[src/rtl/gpr_pkg.sv]
// Shared definitions for the general-purpose register file: FSM state
// encoding and small helpers used by the clear sweep.
package gpr_pkg;

    // Register file lifecycle: CLEAR zeroes every entry, RUN serves accesses.
    typedef enum logic [0:0] {
        ST_CLEAR = 1'b0,
        ST_RUN   = 1'b1
    } gpr_state_e;

    // True when the sweep counter points at the last register of the file.
    function automatic logic sweep_last(input int cnt, input int depth);
        return cnt == (depth - 1);
    endfunction

endpackage

[src/rtl/gpr_clear_fsm.sv]
// CLEAR/RUN sequencer. After reset it walks every register address once,
// asserting a clear strobe, then raises ready and stays in RUN until the
// next reset. All outputs are registered.
module gpr_clear_fsm
    import gpr_pkg::*;
#(
    parameter int DEPTH = 32,
    parameter int AW    = $clog2(DEPTH)
) (
    input  logic          i_clk,
    input  logic          i_rst,
    output logic [AW-1:0] o_clr_addr,
    output logic          o_clr_we,
    output logic          o_ready
);

    gpr_state_e    r_state;
    logic [AW-1:0] r_cnt;
    logic          r_clr_we;
    logic          r_ready;

    // State, sweep counter and strobes advance together; reset parks the sweep at 0
    always_ff @(posedge i_clk) begin
        if (i_rst) begin
            r_state  <= ST_CLEAR;
            r_cnt    <= '0;
            r_clr_we <= 1'b1;
            r_ready  <= 1'b0;
        end else begin
            case (r_state)
                ST_CLEAR: begin
                    if (sweep_last(int'(r_cnt), DEPTH)) begin
                        r_state  <= ST_RUN;
                        r_cnt    <= '0;
                        r_clr_we <= 1'b0;
                        r_ready  <= 1'b1;
                    end else begin
                        r_cnt    <= r_cnt + 1'b1;
                        r_clr_we <= 1'b1;
                        r_ready  <= 1'b0;
                    end
                end
                ST_RUN: begin
                    r_clr_we <= 1'b0;
                    r_ready  <= 1'b1;
                end
                default: begin
                    r_state  <= ST_CLEAR;
                    r_cnt    <= '0;
                    r_clr_we <= 1'b1;
                    r_ready  <= 1'b0;
                end
            endcase
        end
    end

    assign o_clr_addr = r_cnt;
    assign o_clr_we   = r_clr_we;
    assign o_ready    = r_ready;

endmodule

[src/rtl/gpr_file.sv]
// General-purpose register file: one write port, NUM_RD registered read
// ports with write-first bypass, optional hard-wired zero register and a
// self-clearing sweep after every reset.
module gpr_file
    import gpr_pkg::*;
#(
    parameter int WIDTH    = 32,
    parameter int DEPTH    = 32,
    parameter int NUM_RD   = 2,
    parameter int ZERO_REG = 0,
    localparam int AW      = $clog2(DEPTH)
) (
    input  logic                    i_clk,
    input  logic                    i_rst,
    input  logic                    i_we,
    input  logic [AW-1:0]           i_waddr,
    input  logic [WIDTH-1:0]        i_wdata,
    input  logic [NUM_RD-1:0]       i_re,
    input  logic [NUM_RD*AW-1:0]    i_raddr,
    output logic [NUM_RD*WIDTH-1:0] o_rdata,
    output logic                    o_ready
);

    // One extra bit so DEPTH itself is representable for the range compare.
    localparam logic [AW:0] DEPTH_L = (AW+1)'(DEPTH);
    localparam logic        ZR_EN   = (ZERO_REG != 0);

    logic [WIDTH-1:0] reg_gprs [DEPTH];

    logic [AW-1:0] w_clr_addr;
    logic          w_clr_we;
    logic          w_ready;
    logic          w_waddr_ok;
    logic          w_wr_ok;

    gpr_clear_fsm #(
        .DEPTH (DEPTH),
        .AW    (AW)
    ) u_clear_fsm (
        .i_clk      (i_clk),
        .i_rst      (i_rst),
        .o_clr_addr (w_clr_addr),
        .o_clr_we   (w_clr_we),
        .o_ready    (w_ready)
    );

    // A write is accepted only in RUN, inside the file, and never to a hard-wired zero.
    assign w_waddr_ok = ({1'b0, i_waddr} < DEPTH_L) && !(ZR_EN && (i_waddr == '0));
    assign w_wr_ok    = i_we && w_ready && !i_rst && w_waddr_ok;

    // Storage: the sweep owns the array while clearing, otherwise accepted writes land
    always_ff @(posedge i_clk) begin
        if (w_clr_we) begin
            reg_gprs[w_clr_addr] <= '0;
        end else if (w_wr_ok) begin
            reg_gprs[i_waddr] <= i_wdata;
        end
    end

    for (genvar k = 0; k < NUM_RD; k++) begin : g_rd
        logic [AW-1:0]    w_raddr;
        logic             w_rzero;
        logic [WIDTH-1:0] w_rd_val;
        logic [WIDTH-1:0] r_rdata_p1;

        assign w_raddr = i_raddr[k*AW +: AW];
        // Out-of-range addresses and the hard-wired zero read 0 and never bypass.
        assign w_rzero = ({1'b0, w_raddr} >= DEPTH_L) || (ZR_EN && (w_raddr == '0));

        // Read mux with write-first bypass of a same-cycle write to the same address
        always_comb begin
            w_rd_val = reg_gprs[w_raddr];
            if (w_rzero) begin
                w_rd_val = '0;
            end else if (w_wr_ok && (i_waddr == w_raddr)) begin
                w_rd_val = i_wdata;
            end
        end

        // Stage p1: read data register, zero outside RUN, holds when the port is idle
        always_ff @(posedge i_clk) begin
            if (i_rst || !w_ready) begin
                r_rdata_p1 <= '0;
            end else if (i_re[k]) begin
                r_rdata_p1 <= w_rd_val;
            end
        end

        assign o_rdata[k*WIDTH +: WIDTH] = r_rdata_p1;
    end

    assign o_ready = w_ready;

endmodule

[config.mk]
export PLATFORM = ihp-sg13g2
export DESIGN_NAME = gpr_file
export DESIGN_NICKNAME = d
export VERILOG_FILES = /design/src/rtl/gpr_pkg.sv /design/src/rtl/gpr_clear_fsm.sv /design/src/rtl/gpr_file.sv
export SDC_FILE = /design/constraint.sdc
export NUM_CORES = 1
export LEC_CHECK = 0
export BUFFER_PORTS_ARGS = -buffer_cell sg13g2_buf_2
export CAP_MARGIN = 5
export CORE_ASPECT_RATIO = 1.2
export CORE_MARGIN = 20
export CORE_UTILIZATION = 25
export CTS_CLUSTER_DIAMETER = 50
export DETAILED_ROUTE_END_ITERATION = 7
export PLACE_DENSITY = 0.37
export REMOVE_ABC_BUFFERS = 1
export SYNTH_ARGS = -nofsm -noshare
export SYNTH_HDL_FRONTEND = slang
export SYNTH_SLANG_ARGS = --single-unit
[constraint.sdc]
create_clock -name i_clk -period 2.3 [get_ports i_clk]
set_clock_uncertainty 0.2 [all_clocks]
set_input_delay 0.46 -clock i_clk [delete_from_list [all_inputs] [get_ports i_clk]]
set_output_delay 0.46 -clock i_clk [all_outputs]
set_load 0.05 [all_outputs]
==> results.yml, run 1 <==
power_and_ir_drop:
  irDropWorstVdd_mv: 11.4
  p_leak_uw: 20.1
  powerDensity_nw_per_um2: 406
sta:
  drv_fanout: 2
  max_freq_mhz: 432
  slew_viol_final: 0
  worst_slew_pin_slew_ns: 0.509
  finalSetupViolCount: 1
  max_slew_margin: 0.797
  final.setup.tns_ns: -0.0160
  finalHoldViolCount: 0
  layout_min_cycle_time_ns: 2.32
  rsz0062_at_grt: "no"
  fin_crit_sh: 1.01
  setup_ws_ns: -0.0160
die:
  io_pins: 117
  taps: 0
  floorplan.initialDensity: 0.252
  fp.dieH_um: 774
  core_area_um2: 446000
  die_w_um: 651
  rows: 193
  die-area_um2: 504000
place:
  post-place-ws_ns: -0.158
  dp_hpwl_um: 279000
  io_buffers: 116
  globalplace.congestion: 0.466
synthesis:
  ys_types: 40
  synth_top_cell_by_area: "dfrbpq_1"
  synthTopCellsByArea: "dfrbpq_1 (48%), mux2_1 (18%), mux4_1 (18%)"
  ys_warn_count: 1
  synth_comb_area_leader: "multiplexers"
  synth-main-ff-cell: "dfrbpq_1"
  synthMuxAreaShare: 0.358
  synth-simple-area-share: 0.0552
  yosysTopAreaCellShare: 0.478
  syn_area_um2: 112000
  postSynthAreaPerCell_um2: 26.5
  yosysSeqAreaShare: 0.478
  synth-xor-area-share: 0.00181
  synth_compound_area_frac: 0.0226
  ys_ff_latch: 1095
  netlist_instances: 4235
run_status:
  failed_checks: "max-fanout violations, negative setup slack"
  status: "finished, violations left"
global_routing:
  grt.overflow.total: 0
  grt_pass1_vias: 44000
  antenna_found_initial: 14
  grt_pass1_wl_um: 477000
  grt_max_degree: 9
  grt_usage: 0.0902
setup_path:
  r2r_slack_ns: 0.22
  endpoint_kind: "flip-flop"
  crit_path_top_delay_cell: "nor2_1"
  critical-path-max-stage-delay_ns: 0.47
  crit_chain: "buf_2 > dlygate4sd3_1 > buf_2 > nand2b_1 > nor2_1 > buf_1 > a221oi_1 > buf_2 > a22oi_1 > and4_1"
  worst-path-max-fanout: 8
  critical_path_required_ns: 2.39
  cpMostUsedCell: "buf_2"
  cp-start-kind: "input pin"
  worstSetupPathType: "in -> reg"
  arrival_ns: 2.41
clock_network:
  cts.sinks: 1095
  path_clk_slew_ns: 0.02
  cts_tree: "done"
  clock-root-buffer: "buf_16"
  cts_buffers: 261
  clk_path_buf_depth: 4
  ctsHtreeMaxLevel: 5
  clock_latency_ns: 0.42
detailed_routing:
  wirelength_um: 362000
  vias_per_cell: 6.43
  ant_nets: 0
  route.detailed.drc: 0
  drt_iter0_markers: 1967
  route.detailed.wl_per_inst_um: 57.3
  vias: 40600
  first_pass_iters: 6
cells_and_area:
  mostFrequentLayoutCell: "mux2_1"
  drive_above_1_share: 0.186
  layout.nets: 6191
  syn_to_final_growth_pct: 25.6
  final_cell_mix: "mux2_1 (1,110), dfrbpq_1 (1,095), tiehi (1,095)"
job:
  max_cap_violations: 0
worst_hold_path:
  hold_path.class: "reg -> reg"
-- registers in the layout, indices dropped and copies added, names as in the netlist --
name and count:
reg_gprs 1024, g_rd.r_rdata_p1 64, u_clear_fsm.o_clr_addr 5, u_clear_fsm.o_clr_we 1, u_clear_fsm.o_ready 1
-- critical path, delay by kind of cell --
kind / cells / cell delay, ns
compound gates: 2 / 0.15
buf+inv: 5 / 0.87
simple gates: 3 / 0.92
-- routing by layer --
metal,vias up,routed length (um),part of all wire,track usage
Metal1,20300,-,-,-
Metal2,19800,186000,0.52,0.209
Metal3,516,169000,0.47,0.154
Metal4,10,6030,0.017,0.00194
Metal5,-,229,0.00063,0.000159
-- cells in the mapped netlist (2+ instances only) --
library cell  count
nand2_2          30
or4_1            29
xnor2_1           3
a21oi_1          55
inv_1            35
xor2_1           11
nand2b_1         38
buf_8            75
and2_1           35
nand3b_1          6
a22oi_1          45
buf_1            72
or2_1            27
inv_2             2
nor2_1          228
a21oi_2           2
nand2_1          75
buf_4           134
dfrbpq_1       1095
a221oi_1         38
mux4_1          526
and4_1           11
nand3_1          50
o21ai_1          86
a21o_1           15
and3_1            2
or3_1             4
buf_16           74
nor3_1            8
nor4_1           55
nor3_2            2
buf_2           172
mux2_1         1110
nor2b_1          39
nor2_2           11
nand4_1          31
-- report_power, final --
group	total [uW]	switching [uW]	internal (uW)
combinational	3040	1450	1580
sequential	25800	13.4	25800
clock	28200	8360	19900
-- logic make-up (layout without fill, tap and decap cells) --
family	count (synthesis)	after routing
AO/OA/AOI/OAI	241	241
XOR/XNOR	14	14
buffers and inverters	564	1543
flip-flops	1095	1095
multiplexers	1636	1636
other	1	1107
AND/OR/NAND/NOR	684	684
-- per-stage QoR --
| step | instance area [um2] | power (uW) | hold WS, ns | cells | util |
|---|---|---|---|---|---|
| detailed placement | 126000 | 29100 | 0.110 | 5862 | 0.282 |
| finish | 141000 | 57100 | 0.110 | 6320 | 0.316 |
| floorplan | 111000 | 27500 | 0.109 | 4802 | - |
| CTS | 141000 | 57200 | 0.00186 | 6305 | 0.316 |
| global route | 141000 | 58300 | 0.00463 | 6309 | 0.316 |
| global placement | 126000 | 29100 | 0.117 | 5862 | 0.282 |
-- area by class of cell --
type | count | area, um2
tie | 1095 | 7950
sequential | 1095 | 53600
multi-input combinational | 2575 | 49100
clock inverter | 100 | 720
fill | 28200 | 305000
clock buffer | 332 | 14200
antenna | 12 | 65.3
timing repair buffer | 1074 | 14900
inverter | 37 | 205
-- what timing repair did --
action,4_1_cts,5_1_grt
hold buffers,11,1
setup buffers,0,2
setup endpoints to repair,0,18
resized for setup,0,1
endpoints found under the hold margin,16,1
-- worst paths after layout --
| kind | from | to | cells past startpoint |
|---|---|---|---|
| worst max-delay path | i_rst | g_rd[1].r_rdata_p1[30] | 10 |
| worst max register to register | u_clear_fsm.o_ready | reg_gprs[23][30] | 8 |
| worst min register to register | g_rd[0].r_rdata_p1[5] | g_rd[0].r_rdata_p1[5] | 2 |
| worst min-delay path | g_rd[0].r_rdata_p1[5] | g_rd[0].r_rdata_p1[5] | 2 |
No activity file was read; power rests on OpenSTA's default activity.
==> inputs of run 2 (changes only) <==
CELL_PAD_IN_SITES_DETAIL_PLACEMENT = 1   (was not set)
CELL_PAD_IN_SITES_GLOBAL_PLACEMENT = 1   (was not set)
PLACE_DENSITY = 0.41   (was 0.37)
==> run 2 against run 1 <==
  * Combinational power up 1%
  * Cell count is 0.24% higher
  * Critical endpoint is now g_rd[0].r_rdata_p1[0]
  * Utilization grew 0.13 points
  * Maximum frequency increased by 7.2%
  * Clock power barely moved
  * Sequential power about the same
  * The run now ends clean
==> results.yml, run 2 (same netlist as run 1, synthesis figures left out) <==
run_status:
  status: "complete, no violations"
setup_path:
  cp-start-kind: "input pin"
  reg2reg_to: "g_rd[1].r_rdata_p1[1]"
  arrival_ns: 2.26
  endpoint_kind: "flip-flop"
  worst-path-max-fanout: 8
  r2r_slack_ns: 0.20
  critical-path-max-stage-delay_ns: 0.25
  r2r_start: "u_clear_fsm.o_ready"
  worstSetupPathType: "in -> reg"
  r2r_cells: 10
  crit_path_top_delay_cell: "nor4_1"
  critical_path_required_ns: 2.40
  crit_chain: "buf_2 > buf_8 > buf_1 > buf_1 > buf_4 > buf_2 > mux4_1 > nor2_1 > nor4_1 > or4_1 > and3_1"
die:
  core_area_um2: 446000
  rows: 193
  io_pins: 117
  fp.dieH_um: 774
  die_w_um: 651
  taps: 0
  floorplan.initialDensity: 0.252
  die-area_um2: 504000
cells_and_area:
  final_cell_mix: "mux2_1 (1,110), dfrbpq_1 (1,095), tiehi (1,095)"
  layoutNonFillerInstCount: 6335
  layout.nets: 6209
  largest_reg_flops: 1024
  top_register: "reg_gprs"
  drive_above_1_share: 0.193
  nFillCells: 29500
  mostFrequentLayoutCell: "mux2_1"
  finalCoreUtilization: 0.317
  syn_to_final_growth_pct: 26.1
detailed_routing:
  ant_nets: 0
  first_pass_iters: 5
  vias_per_cell: 6.46
  drt_iter0_markers: 1925
  route.detailed.drc: 0
  wirelength_um: 373000
  route.detailed.wl_per_inst_um: 58.8
  vias: 40900
worst_hold_path:
  hp-start: "g_rd[1].r_rdata_p1[10]"
  min_path_cells: 2
  hold_path.class: "reg -> reg"
  holdPathEnd: "g_rd[1].r_rdata_p1[10]"
clock_network:
  ctsHtreeMaxLevel: 5
  postCtsSetupRepairBufs: 0
  cts.sinks: 1095
  cts-resized-gates: 0
  clock_latency_ns: 0.43
  clock-root-buffer: "buf_16"
  clk_path_buf_depth: 4
  cts_tree: "done"
  cts_hold_buf: 17
  path_clk_slew_ns: 0.02
  cts_buffers: 256
job:
  max_cap_violations: 0
global_routing:
  antenna_found_initial: 13
  grt_pass1_vias: 44800
  grt_usage: 0.0929
  grt_pass1_wl_um: 492000
  grt_max_degree: 9
  grt.overflow.total: 0
sta:
  max_freq_mhz: 463
  slew_viol_final: 0
  worst_slew_pin_slew_ns: 0.594
  finalHoldViolCount: 0
  setup_ws_ns: 0.139
  fin_crit_sh: 0.940
  max_slew_margin: 0.763
  drv_fanout: 0
  hold_ws_ns: 0.128
  finalSetupViolCount: 0
  layout_min_cycle_time_ns: 2.16
  rsz0062_at_grt: "no"
place:
  place_inst: 5882
  dp_hpwl_um: 290000
  post-place-ws_ns: -0.308
  globalplace.congestion: 0.470
  io_buffers: 116
power_and_ir_drop:
  finalPower_uw: 57200
  p_leak_uw: 19.7
  irDropWorstVdd_mv: 9.17
  powerDensity_nw_per_um2: 405
run 2: changes by cell type in the layout (fill, tap and decap cells not counted), moves of 8 or more:
| cell | previous run | this run |
|---|---|---|
| buf_8 | 291 | 272 |
| antennanp | 12 | 1 |
| buf_1 | 332 | 309 |
| inv_4 | 18 | 36 |
| buf_2 | 318 | 332 |
| inv_2 | 45 | 33 |
| buf_16 | 329 | 337 |
| buf_4 | 124 | 165 |
run 2: through the flow:
| stage | area [um2] | TNS (ns) |
|---|---|---|
| after CTS | 141000 | 0 |
| final | 141000 | 0 |
| after global routing | 141000 | 0 |
| after detailed placement | 126000 | -6.74 |
| after floorplan | 111000 | -469.64 |
| after global placement | 126000 | -4.46 |
run 2: final cells by class:
| class | instances | area [um2] | share of cell area |
|---|---|---|---|
| clock buffer | 335 | 14200 | 0.100 |
| sequential | 1095 | 53600 | 0.380 |
| clock inverter | 100 | 797 | 0.00564 |
| timing repair buffer | 1097 | 15500 | 0.110 |
| tie | 1095 | 7950 | 0.0562 |
| antenna | 1 | 5.44 | 0.0000385 |
| inverter | 37 | 205 | 0.00145 |
| multi-input combinational | 2575 | 49100 | 0.347 |
run 2: worst max-delay path by stage:
stage                                    from               endpoint  slack [ns]  cells past startpoint
after CTS                 u_clear_fsm.o_ready  g_rd[1].r_rdata_p1[1]        0.12                     10
after global routing      u_clear_fsm.o_ready  g_rd[1].r_rdata_p1[1]       0.009                     10
after global placement             i_raddr[7]  g_rd[1].r_rdata_p1[1]       -0.33                      9
after detailed placement           i_raddr[1]  g_rd[0].r_rdata_p1[0]       -0.31                     11
after floorplan           u_clear_fsm.o_ready        reg_gprs[30][0]       -0.86                      5
final                              i_raddr[1]  g_rd[0].r_rdata_p1[0]        0.14                     11
run 2: worst max-delay path: cells and delay by family:
family                 cells  cell delay, ns
buffers and inverters      6            1.12
muxes                      1            0.11
and+or+nand+nor            4            0.55
run 2: power breakdown:
| group | switching (uW) | total (uW) | internal [uW] |
|---|---|---|---|
| clock | 8410 | 28300 | 19900 |
| sequential | 13.4 | 25800 | 25800 |
| combinational | 1470 | 3080 | 1610 |
| total | 9900 | 57200 | 47300 |
run 2: routing by layer:
metal   vias up  GRT usage  wire length (um)
Metal5        -          0                33
Metal4        8    0.00140              5110
Metal3      438      0.153            168000
Metal2    20100      0.224            200000
Metal1    20400          -                 -
